**src/rtl/branch_resolve_ctrl_if.sv**
```systemverilog
// Redirect handshake between the branch resolver and fetch.
interface branch_resolve_ctrl_if;
  logic        valid;
  logic [31:0] pc;
  logic        ready;

  modport master (output valid, output pc, input ready);
  modport slave  (input valid, input pc, output ready);
endinterface

```
**src/rtl/branch_resolve_ctrl.sv**
```systemverilog
// ID-stage branch resolver: waits for operands, drives the shared equality
// comparator, decides taken/not-taken and issues the fetch redirect.
module branch_resolve_ctrl #(
  parameter int CNT_W    = 16,
  parameter int WAIT_MAX = 15
) (
  input  logic                  clk,
  input  logic                  reset,
  input  logic                  br_valid,
  input  logic [2:0]            br_op,
  input  logic [31:0]           pc_id,
  input  logic [15:0]           imm16,
  input  logic [31:0]           rs_val,
  input  logic [31:0]           rt_val,
  input  logic                  rs_ready,
  input  logic                  rt_ready,
  input  logic                  flush,
  output logic [31:0]           cmp_a,
  output logic [31:0]           cmp_b,
  input  logic                  cmp_zero,
  output logic                  stall,
  output logic                  br_done,
  branch_resolve_ctrl_if.master redir,
  output logic                  illegal_op,
  output logic                  wait_timeout,
  output logic [CNT_W-1:0]      br_cnt,
  output logic [CNT_W-1:0]      taken_cnt
);

  localparam int WCW = $clog2(WAIT_MAX + 2);
  localparam logic [WCW-1:0] WSAT = WCW'(WAIT_MAX + 1);
  localparam logic [WCW-1:0] WHIT = WCW'(WAIT_MAX);

  typedef enum logic [1:0] {IDLE, WAIT, EVAL, REDIR} state_t;

  typedef struct packed {
    logic [2:0]  op;
    logic [31:0] pc;
    logic [15:0] imm;
  } br_lat_t;

  state_t         state;
  br_lat_t        lat;
  logic [WCW-1:0] wcnt;

  logic        two_op, ready, latch_go;
  logic        ev, taken, illegal, sgn;
  logic [31:0] tgt;

  assign two_op   = (br_op == 3'b000) || (br_op == 3'b001);
  assign ready    = rs_ready && (rt_ready || !two_op);
  assign latch_go = !flush && ready &&
                    (((state == IDLE) && br_valid) || (state == WAIT));

  // cmp_a holds the latched rs, so its sign bit is the operand sign.
  assign ev  = (state == EVAL);
  assign sgn = cmp_a[31];
  assign tgt = lat.pc + 32'd4 + {{14{lat.imm[15]}}, lat.imm, 2'b00};

  always_comb begin
    taken   = 1'b0;
    illegal = 1'b0;
    case (lat.op)
      3'b000:  taken = cmp_zero;
      3'b001:  taken = !cmp_zero;
      3'b010:  taken = sgn || cmp_zero;
      3'b011:  taken = !sgn && !cmp_zero;
      3'b100:  taken = sgn;
      3'b101:  taken = !sgn;
      default: illegal = 1'b1;
    endcase
  end

  assign illegal_op = ev && illegal;
  assign br_done    = !flush && ((ev && !taken) || ((state == REDIR) && redir.ready));
  assign stall      = ((state == IDLE) && br_valid) || (state == WAIT) ||
                      (ev && taken) || ((state == REDIR) && !redir.ready);

  always_ff @(posedge clk or negedge reset) begin
    if (!reset) begin
      state        <= IDLE;
      lat          <= '0;
      wcnt         <= '0;
      cmp_a        <= '0;
      cmp_b        <= '0;
      redir.valid  <= 1'b0;
      redir.pc     <= '0;
      wait_timeout <= 1'b0;
      br_cnt       <= '0;
      taken_cnt    <= '0;
    end else begin
      if (br_done) begin
        if (!(&br_cnt)) br_cnt <= br_cnt + CNT_W'(1);
        if ((state == REDIR) && !(&taken_cnt)) taken_cnt <= taken_cnt + CNT_W'(1);
      end

      if (latch_go) begin
        lat.op  <= br_op;
        lat.pc  <= pc_id;
        lat.imm <= imm16;
        cmp_a   <= rs_val;
        cmp_b   <= two_op ? rt_val : 32'd0;
      end

      if (flush) begin
        state       <= IDLE;
        redir.valid <= 1'b0;
      end else begin
        case (state)
          IDLE: if (br_valid) begin
            state <= ready ? EVAL : WAIT;
            wcnt  <= '0;
          end
          WAIT: begin
            if (wcnt != WSAT) wcnt <= wcnt + WCW'(1);
            if (wcnt == WHIT) wait_timeout <= 1'b1;
            if (ready) state <= EVAL;
          end
          EVAL: if (taken) begin
            redir.pc    <= tgt;
            redir.valid <= 1'b1;
            state       <= REDIR;
          end else begin
            state <= IDLE;
          end
          REDIR: if (redir.ready) begin
            redir.valid <= 1'b0;
            state       <= IDLE;
          end
          default: state <= IDLE;
        endcase
      end
    end
  end

endmodule

```
**src/flat_wrapper.sv**
```systemverilog
// flat-port wrapper written by rule: the top's interface ports become plain ports
module branch_resolve_ctrl_flat 
#(
  parameter int CNT_W    = 16,
  parameter int WAIT_MAX = 15
)
  (clk, reset, br_valid, br_op, pc_id, imm16, rs_val, rt_val, rs_ready, rt_ready, flush, cmp_a, cmp_b, cmp_zero, stall, br_done, illegal_op, wait_timeout, br_cnt, taken_cnt, redir_valid, redir_pc, redir_ready);
  branch_resolve_ctrl_if redir_i ();
  input  logic clk;
  input  logic reset;
  input  logic br_valid;
  input  logic [2:0] br_op;
  input  logic [31:0] pc_id;
  input  logic [15:0] imm16;
  input  logic [31:0] rs_val;
  input  logic [31:0] rt_val;
  input  logic rs_ready;
  input  logic rt_ready;
  input  logic flush;
  output logic [31:0] cmp_a;
  output logic [31:0] cmp_b;
  input  logic cmp_zero;
  output logic stall;
  output logic br_done;
  output logic illegal_op;
  output logic wait_timeout;
  output logic [CNT_W-1:0] br_cnt;
  output logic [CNT_W-1:0] taken_cnt;
  output wire logic [$bits(redir_i.valid)-1:0] redir_valid;
  output wire logic [$bits(redir_i.pc)-1:0] redir_pc;
  input wire logic [$bits(redir_i.ready)-1:0] redir_ready;
  assign redir_valid = redir_i.valid;
  assign redir_pc = redir_i.pc;
  assign redir_i.ready = redir_ready;
  branch_resolve_ctrl #(.CNT_W(CNT_W), .WAIT_MAX(WAIT_MAX)) u_core (.clk(clk), .reset(reset), .br_valid(br_valid), .br_op(br_op), .pc_id(pc_id), .imm16(imm16), .rs_val(rs_val), .rt_val(rt_val), .rs_ready(rs_ready), .rt_ready(rt_ready), .flush(flush), .cmp_a(cmp_a), .cmp_b(cmp_b), .cmp_zero(cmp_zero), .stall(stall), .br_done(br_done), .redir(redir_i), .illegal_op(illegal_op), .wait_timeout(wait_timeout), .br_cnt(br_cnt), .taken_cnt(taken_cnt));
endmodule
```
**config.mk**
```make
export PLATFORM = ihp-sg13g2
export DESIGN_NAME = branch_resolve_ctrl_flat
export DESIGN_NICKNAME = d
export VERILOG_FILES = /design/src/rtl/branch_resolve_ctrl_if.sv /design/src/rtl/branch_resolve_ctrl.sv /design/src/flat_wrapper.sv
export SDC_FILE = /design/constraint.sdc
export NUM_CORES = 1
export LEC_CHECK = 0
export ABC_AREA = 1
export BUFFER_PORTS_ARGS = -buffer_cell sg13g2_buf_2
export CORE_MARGIN = 18
export CORE_UTILIZATION = 45
export CTS_CLUSTER_SIZE = 5
export DETAILED_ROUTE_END_ITERATION = 10
export PLACE_DENSITY = 0.83
export REMOVE_ABC_BUFFERS = 1
export SYNTH_ARGS = -nofsm -noshare
export SYNTH_HDL_FRONTEND = slang
export SYNTH_SLANG_ARGS = --single-unit
```
**constraint.sdc**
```tcl
create_clock -name clk -period 2.22 [get_ports clk]
set_clock_uncertainty 0.15 [all_clocks]
set_input_delay 0.111 -clock clk [delete_from_list [all_inputs] [get_ports clk]]
set_output_delay 0.111 -clock clk [all_outputs]
set_load 0.005 [all_outputs]
```
# Word level (Yosys, flattened, before mapping)
# Index checks and enable logic that the tools add are counted.
dict set report totals {
  ff_bits 188
  latch_bits 0
  ram_bits 0
  romBits 0
  output_inout_bits 133
  word_cells 94
  mem_count 0
}
dict set report op_classes {
  addsub 5
  mul 0
  n_div 0
  n_lt_le_gt_ge 0
  eq_ne 17
  n_shift 0
  mux 17
  bitwise 2
  reduce_logical 41
}
# op count
set ops {}
lappend ops {{adder 16 x 1 -> 16 bit (second input constant)} 2}
lappend ops {{adder 32 x 3 -> 32 bit (second input constant)} 1}
lappend ops {{adder 32 bit} 1}
lappend ops {{two-way mux 32 bit} 1}
lappend ops {{AND reduction 16 bit} 2}
lappend ops {{logical AND 1 bit} 12}
lappend ops {{two-way mux 2 bit} 6}
lappend ops {{AND reduction 3 bit} 4}
lappend ops {{two-way mux 5 bit} 2}
lappend ops {{one-hot mux 5 bit (2 select lines)} 1}
lappend ops {{!= test 3 bit (second input constant)} 3}
lappend ops {{one-hot mux 2 bit (4 select lines)} 1}
lappend ops {{logical NOT 1 bit} 7}
lappend ops {{logical OR 1 bit} 7}
lappend ops {{equality test 3 x 1 -> 1 bit (second input constant)} 2}
lappend ops {{equality test 3 x 2 -> 1 bit (second input constant)} 2}
lappend ops {{equality test 3 bit (second input constant)} 2}
lappend ops {{logical NOT 3 bit} 2}
lappend ops {{one-hot mux 1 bit (6 select lines)} 1}
lappend ops {{OR reduction 6 bit} 1}
lappend ops {{adder 5 x 1 -> 5 bit (second input constant)} 1}
lappend ops {{equality test 5 x 4 -> 1 bit (second input constant)} 1}
lappend ops {{!= test 5 bit (second input constant)} 1}
lappend ops {{equality test 2 bit (second input constant)} 2}
lappend ops {{11 further kinds} 17}

# Logic depth before layout (Yosys ltp)
# Gate-level depths: netlist (run 1).
dict set report logic_depth {
  ltp_word 9
  ltp_mapped 31
  ltp_nobuf 31
}

# Worst setup path before layout (run 1)
# OpenSTA, ideal clock, no wires.
dict set report synth_timing {
  kind {reg2reg}
  start {register u_core.lat[0] (netlist bit)}
  end {register u_core.redir.pc[31] (netlist name)}
  setup_ns 0.125
  t_arrival_ns 1.975
  t_required_ns 1.945
  path_slack_ns -0.030
  path_stages_with_launch 28
  path_buffers 0
  path_cell_list {dfrbpq_1 -> nor2_2 -> o21ai_1 -> nand2_2 -> nand2_2 -> nand2_2 -> nand2_2 -> nand3_1 -> nand2_2 -> nand2_2 -> nand2b_2 -> nand3_1 -> nand2_2 -> nand2_2 -> o21ai_1 -> nand3_1 -> nand2_2 -> nand2_2 -> o21ai_1 -> nand3b_1 -> nand2_2 -> nand3_1 -> nand2b_2 -> nand2_2 -> nand2_1 -> nor2b_1 -> nor2_2 -> a21oi_2}
}
dict set report synth_via {
  elab_chain_cells 1
}
# element line
set synth_rtl {}
lappend synth_rtl {{from (decl)} branch_resolve_ctrl.sv:43} ;# br_lat_t lat;
lappend synth_rtl {{adder 32 bit} branch_resolve_ctrl.sv:58} ;# assign tgt = lat.pc + 32'd4 + {{14{lat.imm[15]}}, lat.imm, 2'b00};
# No other way between the ends.
# A chain may end at the register's enable or synchronous reset.

# Worst setup path in the final report (run 1)
dict set report layout_timing {
  start {register u_core.lat[1] (netlist bit)}
  end {register u_core.redir.pc[30] (netlist name)}
}
dict set report layout_via {
  elab_chain_cells 1
}
# element line
set layout_rtl {}
lappend layout_rtl {{adder 32 bit} branch_resolve_ctrl.sv:58}
# No other way between the ends.

==> key figures, run 1 <==
Status
  – Status: finished, violations left
  – Failing checks: fanout limit, setup timing

STA
  – F_max: 415 MHz
  – Max-fanout violation count: 1
  – Final TNS setup: -1.62 ns
  – RSZ-0062 raised after global routing: yes
  – Max-slew violation count: 0
  – Post-route worst setup slack: -0.191 ns
  – Hold_ws: 0.111 ns
  – Period utilization: 109%
  – Max_slew headroom: 84.0%
  – Final setup viols: 13
  – Slew of the pin with the lowest slew margin: 0.402 ns
  – Hold Fails Final Rpt: 0
  – Post-route minimum period: 2.41 ns

Floorplanning
  – Die span in x: 226 microns
  – FP Rows: 50
  – Starting Density: 45.4%
  – Die area: 0.0513 sq mm
  – Die H: 226 microns
  – Tap cells: 0
  – I/O Pins: 256
  – Core outline area: 0.0359 sq mm

Place
  – GP Congestion: 0.570
  – Port bufs: 255
  – Cell Area, Placed: 0.0192 sq mm
  – Final HPWL DP: 27200 microns

Power and ir drop
  – Peak VDD IR: 8.16 mV
  – PwrDens: 670 mW/mm^2
  – Pleak: 1010 nW
  – Overall power: 15.7 mW

Critical path
  – Critical Path End Type: flip-flop
  – Startpoint Class: flip-flop
  – Slowest cell on the critical path: dfrbpq_2
  – Worst Path Max Fanout: 3
  – Setup CP Type: flip-flop to flip-flop
  – CP required: 2.32 ns
  – Critical Path Most Common Cell: nand2_2
  – CP arrival: 2.51 ns
  – CP max stage delay: 0.20 ns

Route
  – DR iter-0 viols: 426
  – Vias post-DR: 8516
  – # DRC: 0
  – Routed Metal2 length: 22400 microns
  – Drt total wl: 41600 microns
  – ANT nets after route: 0
  – Wire per inst: 28.0 microns
  – First-pass DRT Iterations: 4
  – WL Metal3: 17600 microns
  – Via density: 5.72
  – Metal4 wire len: 1650 microns

Global route
  – Total grt overflow: 0
  – Global-route wire length before repair: 62400 microns
  – Vias in the first global route: 8634
  – Initial antenna violation count: 0
  – Largest net degree at the start of global routing: 17
  – GRT Util Overall: 10.5%

Synthesis
  – Netlist cell types: 32
  – Post-synth top area share: 56.5%
  – Post-synth top area cell: dfrbpq_1
  – Warnings, synthesis: 1
  – Synthesized area: 0.0163 sq mm
  – Sequential area share after synthesis: 56.5%
  – Mean Syn Cell Area: 17.9 sq um
  – Ranking of synthesized cells by area: dfrbpq_1 56%, mux2_1 7.9%, nor2_1 4.4%
  – Cells after Synth: 909
  – Seq cells post-synth: 188

Finish
  – Area added between synthesis and finish: 43.7%
  – N_diodes: 0
  – Layout cell share with drive strength beyond 1: 27.4%
  – Post-route cell area: 0.0234 sq mm
  – Nets: 1610

Clocking
  – CTS root buffer: buf_8
  – Clock buffer count from CTS: 49
  – CTS max path bufs: 3
  – H-tree Lvls: 5
  – TritonCTS clock tree: built
  – Sinks on Clock Net: 188
  – Worst-path clk slew: 0.03 ns
  – Clk Latency, worst-skew pair: 0.38 ns

Worst hold path
  – Hold Crit Class: input pin to flip-flop

Flow run
  – Max Cap Violations: 0
power breakdown:
| group | internal, mW | switching, mW |
|---|---|---|
| registers | 6.39 | 0.624 |
| logic | 2.73 | 2.75 |
| clock network | 2.14 | 1.07 |
| total | 11.3 | 4.45 |
path summary, 6_finish.rpt:
| path | cells past startpoint | start | slack [ns] | endpoint |
|---|---|---|---|---|
| worst max-delay path | 32 | u_core.lat[1] | -0.19 | u_core.redir.pc[30] |
| worst min-delay path | 7 | rt_ready | 0.11 | u_core.state[1] |
| worst max register to register | 32 | u_core.lat[1] | -0.19 | u_core.redir.pc[30] |
| worst min register to register | 1 | u_core.wait_timeout | 0.13 | u_core.wait_timeout |
| max in group asynchronous | 5 | reset | 0.97 | u_core.cmp_a[15] |
| min in group asynchronous | 3 | reset | 0.36 | u_core.lat[14] |
cell usage after synthesis:
library cell	n
nand4_1	3
nand3b_1	4
inv_1	92
nor2_1	98
buf_8	2
nand2_1	63
inv_8	1
dfrbpq_1	188
o21ai_1	70
nand2b_2	2
a21oi_2	4
nor4_1	2
nand2b_1	11
buf_4	1
buf_1	26
mux2_1	71
xnor2_1	45
nand2_2	24
buf_2	2
nor2b_2	1
xor2_1	30
mux2_2	1
inv_2	5
nand3_1	54
nor2b_1	13
a21o_1	3
nor3_1	8
and2_1	5
a21oi_1	66
inv_4	2
nor2_2	5
a22oi_1	7
state kept, by name (all words and copies together) (netlist names):
signal,count
u_core.br_cnt,16
u_core.cmp_a,32
u_core.cmp_b,32
u_core.lat,51
u_core.redir.pc,32
u_core.redir.valid,1
u_core.state,2
u_core.taken_cnt,16
u_core.wait_timeout,1
u_core.wcnt,5
through the flow:
step	utilization [%]	instances	worst slack (ns)
after CTS	65.0	1490	-0.151
after global routing	65.3	1489	-0.380
after global placement	53.5	1245	-0.0884
final	65.3	1489	-0.191
after floorplan	-	878	-2.32
after detailed placement	53.5	1245	-0.183
routing by layer:
metal	part of all wire, %	track usage, %	vias to the layer above
Metal3	42	15.6	228
Metal5	0	0	-
Metal2	54	27.3	4010
Metal1	-	-	4278
Metal4	4.0	0.582	0
placed cells by master, fill, tap and decap left out:
cell	count
nor2_2	9
nor2b_1	11
nand2_1	43
xnor2_1	45
nand2b_2	2
inv_8	1
buf_1	159
nand3_1	54
dfrbpq_2	8
buf_8	35
nor2b_2	3
xor2_1	30
buf_2	270
buf_16	16
nand3b_1	4
nor4_2	1
mux2_1	71
o21ai_1	70
inv_4	2
nand4_1	3
a21oi_1	63
and2_1	5
nor3_2	1
a21o_1	3
mux2_2	1
inv_1	93
dfrbpq_1	180
nor4_1	1
inv_2	8
a21oi_2	7
nor3_1	7
dlygate4sd3_1	127
a22oi_1	7
nand2_2	44
nor2_1	94
nand2b_1	11
worst max-delay path, delay by kind of cell (launching register included):
kind / cells / cell delay, ns
DFF: 1 / 0.20
AOI/OAI and AO/OA: 1 / 0.14
buffers and inverters: 1 / 0.08
and+or+nand+nor: 30 / 1.73
kinds of logic after synthesis:
| family | Yosys count | share of synthesized area, % |
|---|---|---|
| and+or+nand+nor | 293 | 15.1 |
| AOI/OAI and AO/OA | 150 | 8.62 |
| buffers and inverters | 131 | 5.18 |
| DFF | 188 | 56.5 |
| xor gates and xnor gates | 75 | 6.67 |
| muxes | 72 | 8.02 |
layout make-up:
cell class,count,area (sq um)
timing repair buffer,558,5720
fill,1574,12500
multi-input combinational,590,6390
clock buffer,49,1500
inverter,100,582
sequential,188,9220
clock inverter,4,21.8
what timing repair did:
item / in CTS / in global routing
gates resized for setup: 19 / 34
hold buffers: 128 / 0
setup buffers: 64 / 15
setup endpoints to repair: 15 / 42
hold endpoints to repair: 126 / 0
pin swaps: 9 / 14
gates cloned: 0 / 0
(Power assumes the default switching activity.)
==> run 2, diff against run 1 <==
Settings changed: BUFFER_PORTS_ARGS -buffer_cell sg13g2_buf_2 to -buffer_cell sg13g2_buf_4.
==> run 2 against run 1 <==
Effect of this change:
- fmax is 4.6% lower
- global-route usage rose by 0.41 points
- sequential cell count stayed put
- highest routed layer unchanged
- the flow still finishes with violations (fanout limit, setup timing)
==> key figures, run 2 (same netlist as run 1, synthesis figures left out) <==
Status
  – Status: finished, violations left
  – Failing checks: fanout limit, setup timing

Place
  – Cell Area, Placed: 0.0206 sq mm (+7.0%)
  – Final HPWL DP: 27700 microns (+2.0%)
  – Port bufs: 255 (unchanged)
  – Placed Instances: 1243 (-0.16%)
  – GP Congestion: 0.568 (-0.46%)

Clocking
  – TritonCTS clock tree: built
  – Worst-path clk slew: 0.03 ns (about the same)
  – CTS root buffer: buf_8
  – Clk Latency, worst-skew pair: 0.37 ns (about the same)
  – Sinks on Clock Net: 188 (unchanged)
  – Clock buffer count from CTS: 49 (unchanged)
  – CTS max path bufs: 3 (unchanged)
  – H-tree Lvls: 5 (unchanged)

Critical path
  – Critical Path End Type: flip-flop
  – CP arrival: 2.63 ns (+0.12 ns)
  – Critical Path Most Common Cell: nand2_2
  – CP max stage delay: 0.19 ns (about the same)
  – Reg2Reg Depth: 32 (unchanged)
  – Startpoint Class: flip-flop
  – Setup CP Type: flip-flop to flip-flop
  – CP required: 2.32 ns (about the same)
  – RR Endpoint: u_core.redir.pc[30]
  – Worst R2R Start: u_core.lat[19]
  – Slowest cell on the critical path: dfrbpq_2
  – Worst Path Max Fanout: 3 (unchanged)
  – Worst path buffer plus inverter count: 1 (unchanged)
  – CP top delay family: simple AND/OR/NAND/NOR gates
  – Setup slack, reg-to-reg: -0.31 ns (-0.12 ns)

STA
  – Slew of the pin with the lowest slew margin: 0.262 ns (-0.139 ns)
  – Post-route worst setup slack: -0.308 ns (-0.117 ns)
  – F_max: 396 MHz (-4.6%)
  – Hold Fails Final Rpt: 0 (unchanged)
  – Post-route minimum period: 2.53 ns (+0.117 ns)
  – Max-slew violation count: 0 (unchanged)
  – Final setup viols: 14 (+1)
  – RSZ-0062 raised after global routing: yes
  – Period utilization: 114% (+5.3 points)
  – Max_slew headroom: 89.5% (+5.6 points)
  – Max-fanout violation count: 1 (unchanged)

Global route
  – Global-route wire length before repair: 64500 microns (+3.4%)
  – GRT Util Overall: 11.0% (+0.41 points)
  – Largest net degree at the start of global routing: 17 (unchanged)
  – Vias in the first global route: 8756 (+1.4%)
  – Total grt overflow: 0 (unchanged)
  – Initial antenna violation count: 0 (unchanged)

Route
  – Drt total wl: 42400 microns (+1.8%)
  – DR iter-0 viols: 622 (+46%)
  – ANT nets after route: 0 (unchanged)
  – Via density: 5.64 (-1.4%)
  – Metal4 wire len: 1230 microns (-25%)
  – # DRC: 0 (unchanged)
  – First-pass DRT Iterations: 4 (unchanged)
  – Wire per inst: 28.6 microns (+2.2%)
  – Vias post-DR: 8360 (-1.8%)
  – WL Metal3: 17800 microns (+1.5%)
  – Routed Metal2 length: 23300 microns (+4.0%)

Finish
  – Commonest cells after routing, fill and taps aside: 256 x buf_4, 179 x dfrbpq_1, 163 x buf_1, 123 x dlygate4sd3_1, 95 x inv_1
  – Commonest non-fill, non-tap cell in the layout: buf_4
  – Biggest register: u_core.lat
  – Layout cell share with drive strength beyond 1: 26.9% (-0.50 points)
  – FF/Latch Area: 0.00923 sq mm (about the same)
  – N_diodes: 0 (unchanged)
  – Nets: 1604 (-0.37%)
  – Finished Layout Cells: 1483 (-0.40%)
  – Fillcell total: 1478 (-6.1%)
  – Max reg flops: 51 (unchanged)
  – Combined area of the multi-input logic cells: 0.00638 sq mm (-0.14%)
  – Post-route cell area: 0.0247 sq mm (+5.4%)
  – Area added between synthesis and finish: 51.4%

Power and ir drop
  – Pleak: 969 nW (-4.4%)
  – Peak VDD IR: 9.34 mV (+15%)
  – PwrDens: 657 mW/mm^2 (-2.0%)

Floorplanning
  – Die area: 0.0513 sq mm (unchanged)
  – I/O Pins: 256 (unchanged)
  – Core outline area: 0.0359 sq mm (unchanged)
  – Tap cells: 0 (unchanged)
  – FP Rows: 50 (unchanged)
  – Starting Density: 45.4% (unchanged)
  – Die span in x: 226 microns (unchanged)
  – Die H: 226 microns (unchanged)

Worst hold path
  – Hold-critical path depth: 7 (unchanged)
  – Worst hold start: rt_ready
  – Hold Crit Class: input pin to flip-flop
  – Worst Hold End: u_core.state[1]

Flow run
  – Max Cap Violations: 0 (unchanged)
[run 2: changes by cell type in the layout (fill, tap and decap cells not counted), sizes merged]
| cell | previous run | this run |
|---|---|---|
| dlygate4sd3 | 127 | 123 |
| buf | 480 | 478 |
[run 2: what timing repair did]
| action | CTS | global route |
|---|---|---|
| endpoints found under the setup margin | 10 | 46 |
| setup buffers | 88 | 17 |
| pin swaps | 4 | 11 |
| hold endpoints to repair | 138 | 0 |
| hold buffers | 124 | 0 |
| resized for setup | 11 | 36 |
[run 2: where the power goes]
group / switching [mW] / total (mW) / internal, mW
Clock: 1.09 / 3.23 / 2.14
Combinational: 2.85 / 5.94 / 3.10
Sequential: 0.656 / 7.05 / 6.39
Total: 4.59 / 16.2 / 11.6
[run 2: routing by layer]
| metal | global-route usage (%) | part of all wire, % |
|---|---|---|
| Metal4 | 0.693 | 2.9 |
| Metal3 | 16.1 | 42 |
| Metal2 | 28.5 | 55 |
| Metal5 | 0 | 0 |
[run 2: worst max-delay path by stage]
stage | slack [ns] | to | from | cells past startpoint
after detailed placement | -0.19 | u_core.redir.pc[25] | u_core.lat[1] | 26
final | -0.31 | u_core.redir.pc[30] | u_core.lat[19] | 32
after floorplan | -2.32 | u_core.cmp_b[0] | br_op[2] | 6
after CTS | -0.14 | u_core.redir.pc[25] | u_core.lat[19] | 26
after global routing | -0.50 | u_core.redir.pc[30] | u_core.lat[19] | 32
after global placement | -0.07 | u_core.redir.pc[31] | u_core.lat[1] | 27
[run 2: worst register-to-register path, delay by kind of cell, from the launching register on]
family | cells | stage delay [ns]
AND/OR/NAND/NOR | 30 | 1.86
flip-flops | 1 | 0.19
AO/OA/AOI/OAI | 1 | 0.13
buffers and inverters | 1 | 0.08
[run 2: cell type report]
class | instances | share of cell area [%]
clock buffers | 49 | 6.09
clock inverters | 4 | 0.0881
inverters | 100 | 2.34
multi-input cells | 590 | 25.8
flip-flops and latches | 188 | 37.3
repair buffers | 552 | 28.3
[run 2: per-stage QoR]
| stage | setup WS [ns] | hold WS (ns) | power (mW) | utilization, % | setup TNS (ns) |
|---|---|---|---|---|---|
| 5_1_grt | -0.503 | 0.105 | 17.2 | 68.8 | -5.51 |
| 6_report | -0.308 | 0.107 | 16.2 | 68.8 | -2.43 |
| 2_1_floorplan | -2.32 | 0.0580 | 9.92 | - | -144.04 |
| 3_5_place_dp | -0.185 | 0.133 | 12.0 | 57.2 | -1.11 |
| 3_3_place_gp | -0.0664 | 0.130 | 11.9 | 57.2 | -0.276 |
| 4_1_cts | -0.144 | 0.0543 | 16.1 | 69.0 | -1.16 |
==> run 3, diff against run 2 <==
Settings changed: ABC_AREA 1 to unset, HOLD_SLACK_MARGIN set to 0.12, PLACE_DENSITY 0.83 to 0.82.
==> run 3 against run 2 <==
Effect of this change:
- the flow finishes with violations (fanout limit)
- sequential share of layout area is 1.4 points lower
- clock-buffer cell count did not move
- combinational power fell by 37%
- worst setup slack better by 0.39 ns
- critical path type unchanged
- critical endpoint is now u_core.redir.pc[31]
- largest power group unchanged
- first-iteration DRC count fell by 14%
- largest cell class unchanged
- sequential power down 7.7%
==> key figures, run 3 <==
Finish
  – Commonest cells after routing, fill and taps aside: 257 x buf_4, 187 x dfrbpq_1, 148 x nand2_1, 144 x dlygate4sd3_1, 107 x o21ai_1
  – Commonest non-fill, non-tap cell in the layout: buf_4
  – Max reg flops: 51 (unchanged)
  – Final Util: 65.6% (-3.2 points)
  – Nets: 1620 (+1.0%)
  – Finished Layout Cells: 1499 (+1.1%)
  – Area added between synthesis and finish: 43.3%
  – Fillcell total: 1713 (+16%)
  – Layout cell share with drive strength beyond 1: 22.1% (-4.8 points)
  – Biggest register: u_core.lat
  – FF/Latch Area: 0.00921 sq mm (-0.16%)
  – Combined area of the multi-input logic cells: 0.00779 sq mm (+22%)
  – N_diodes: 0 (unchanged)

STA
  – Max_slew headroom: 87.6% (-2.0 points)
  – Period utilization: 96.1% (-18 points)
  – Final setup viols: 0 (-14)
  – Slew of the pin with the lowest slew margin: 0.312 ns (+0.0493 ns)
  – Max-slew violation count: 0 (unchanged)
  – F_max: 469 MHz (+18%)
  – Hold Fails Final Rpt: 0 (unchanged)
  – Max-fanout violation count: 1 (unchanged)
  – Post-route minimum period: 2.13 ns (-0.394 ns)
  – Post-route worst setup slack: 0.0865 ns (+0.394 ns)

Critical path
  – Setup slack, reg-to-reg: 0.09 ns (+0.39 ns)
  – Startpoint Class: flip-flop
  – Setup CP Type: flip-flop to flip-flop
  – CP arrival: 2.22 ns (-0.41 ns)
  – Worst R2R Start: u_core.lat[6]
  – CP required: 2.31 ns (about the same)
  – Worst Path Max Fanout: 8 (+5)
  – Critical Path End Type: flip-flop
  – Crit path launch: u_core.lat[6]

Route
  – Via density: 6.11 (+8.5%)
  – # DRC: 0 (unchanged)
  – DR iter-0 viols: 535 (-14%)
  – Drt total wl: 44900 microns (+6.0%)
  – ANT nets after route: 0 (unchanged)
  – Vias post-DR: 9165 (+9.6%)
  – First-pass DRT Iterations: 4 (unchanged)
  – Wire per inst: 29.9 microns (+4.8%)

Global route
  – GRT Util Overall: 10.6% (-0.31 points)
  – Total grt overflow: 0 (unchanged)
  – Initial antenna violation count: 0 (unchanged)
  – Largest net degree at the start of global routing: 17 (unchanged)
  – Global-route wire length before repair: 68600 microns (+6.2%)
  – Vias in the first global route: 9373 (+7.0%)

Synthesis
  – Warnings, synthesis: 1 (unchanged)
  – Synth cell count leaders: 188 x dfrbpq_1, 148 x nand2_1, 107 x o21ai_1
  – Netlist cell types: 36 (+13%)
  – Synthesized area: 0.0179 sq mm (+9.6%)
  – Count leader, synth: dfrbpq_1
  – Post-synth top area cell: dfrbpq_1
  – Mean Syn Cell Area: 17.6 sq um (-1.8%)
  – Post-synth top flop: dfrbpq_1
  – Post-synth top area share: 51.5% (-4.9 points)
  – Cells after Synth: 1015 (+12%)
  – Seq cells post-synth: 188 (unchanged)
  – Sequential area share after synthesis: 51.5% (-4.9 points)
  – Ranking of synthesized cells by area: dfrbpq_1 52%, mux2_1 9.4%, nand2_1 6.0%

Clocking
  – CTS max path bufs: 3 (unchanged)
  – H-tree Lvls: 5 (unchanged)
  – Clk Latency, worst-skew pair: 0.37 ns (about the same)
  – Clock buffer count from CTS: 49 (unchanged)
  – CTS root buffer: buf_8
  – Worst-path clk slew: 0.03 ns (about the same)
  – TritonCTS clock tree: built
  – Sinks on Clock Net: 188 (unchanged)

Place
  – DP Worst Slack: 0.0108 ns (+0.196 ns)
  – Placed Instances: 1287 (+3.5%)
  – Port bufs: 255 (unchanged)
  – Final HPWL DP: 30700 microns (+11%)
  – GP Congestion: 0.606 (+6.8%)

Floorplanning
  – Tap cells: 0 (unchanged)
  – Core outline area: 0.0391 sq mm (+8.7%)
  – Die span in x: 235 microns (+3.9%)
  – Die area: 0.0554 sq mm (+8.0%)
  – Starting Density: 45.8% (+0.36 points)
  – Die H: 235 microns (+3.9%)
  – I/O Pins: 256 (unchanged)
  – FP Rows: 52 (+4.0%)

Flow run
  – Max Cap Violations: 0 (unchanged)

Power and ir drop
  – Pleak: 1110 nW (+14%)
  – Peak VDD IR: 6.49 mV (-31%)
  – PwrDens: 525 mW/mm^2 (-20%)

Worst hold path
  – Hold Crit Class: flip-flop to flip-flop
  – Worst hold start: u_core.cmp_b[9]

Status
  – Failing checks: fanout limit
  – Status: finished, violations left
## run 3: cells by family (layout without fill, tap and decap cells)
| kind of cell | count (synthesis) | in the layout | share of synthesized area (%) |
|---|---|---|---|
| xor+xnor | 84 | 84 | 6.82 |
| simple gates | 368 | 368 | 17.8 |
| flops | 188 | 188 | 51.5 |
| compound gates | 173 | 173 | 9.45 |
| buf+inv | 109 | 593 | 4.97 |
| mux | 93 | 93 | 9.44 |
## run 3: worst max-delay path, cell delays in order (launching register included)
cell and delay, ns:
dfrbpq_1 0.23, buf_1 0.14, o21ai_1 0.16, a221oi_1 0.12
o21ai_1 0.20, nor2_2 0.10, o21ai_1 0.17, nand2_2 0.11
o21ai_1 0.22, a221oi_1 0.18, buf_1 0.10, nand2_1 0.04
nand4_1 0.09
## run 3: stage by stage
step           power (mW)  area (sq um)  hold WS, ns  TNS (ns)
5_1_grt              14.1         25600        0.129   -0.0342
6_report             13.5         25600        0.135         0
4_1_cts              13.3         25500        0.124         0
2_1_floorplan        8.38         17200       0.0137   -149.44
3_5_place_dp         9.95         21600        0.121         0
3_3_place_gp         9.85         21600        0.121         0
## run 3: cell type report
cell class	instances	area share (%)
timing repair buffer	510	27.1
clock buffer	49	5.87
inverter	30	0.637
multi-input combinational	718	30.4
clock inverter	4	0.0850
sequential	188	35.9
## run 3: power by group
| part | internal (mW) | switching [mW] |
|---|---|---|
| clock network | 2.14 | 1.08 |
| registers | 5.88 | 0.630 |
| logic | 2.03 | 1.70 |
## run 3: layer usage
metal / vias up / wire length, microns / track usage, %
Metal5: - / 3 / 0
Metal1: 4568 / - / -
Metal2: 4353 / 24900 / 27.9
Metal3: 242 / 18700 / 15.8
Metal4: 2 / 1320 / 0.0945
## run 3: final timing paths
kind,cells past startpoint,endpoint
min reg2reg,2,u_core.cmp_b[9]
min,2,u_core.cmp_b[9]
min in group asynchronous,3,u_core.wcnt[4]
max in group asynchronous,5,u_core.redir.pc[19]
max,12,u_core.redir.pc[31]
max reg2reg,12,u_core.redir.pc[31]
## run 3: what timing repair did
item / in CTS / in global routing
hold buffers: 144 / 0
setup buffers: 1 / 14
pin swaps: 1 / 9
gates resized for setup: 0 / 3
endpoints found under the hold margin: 172 / 0
endpoints found under the setup margin: 3 / 12
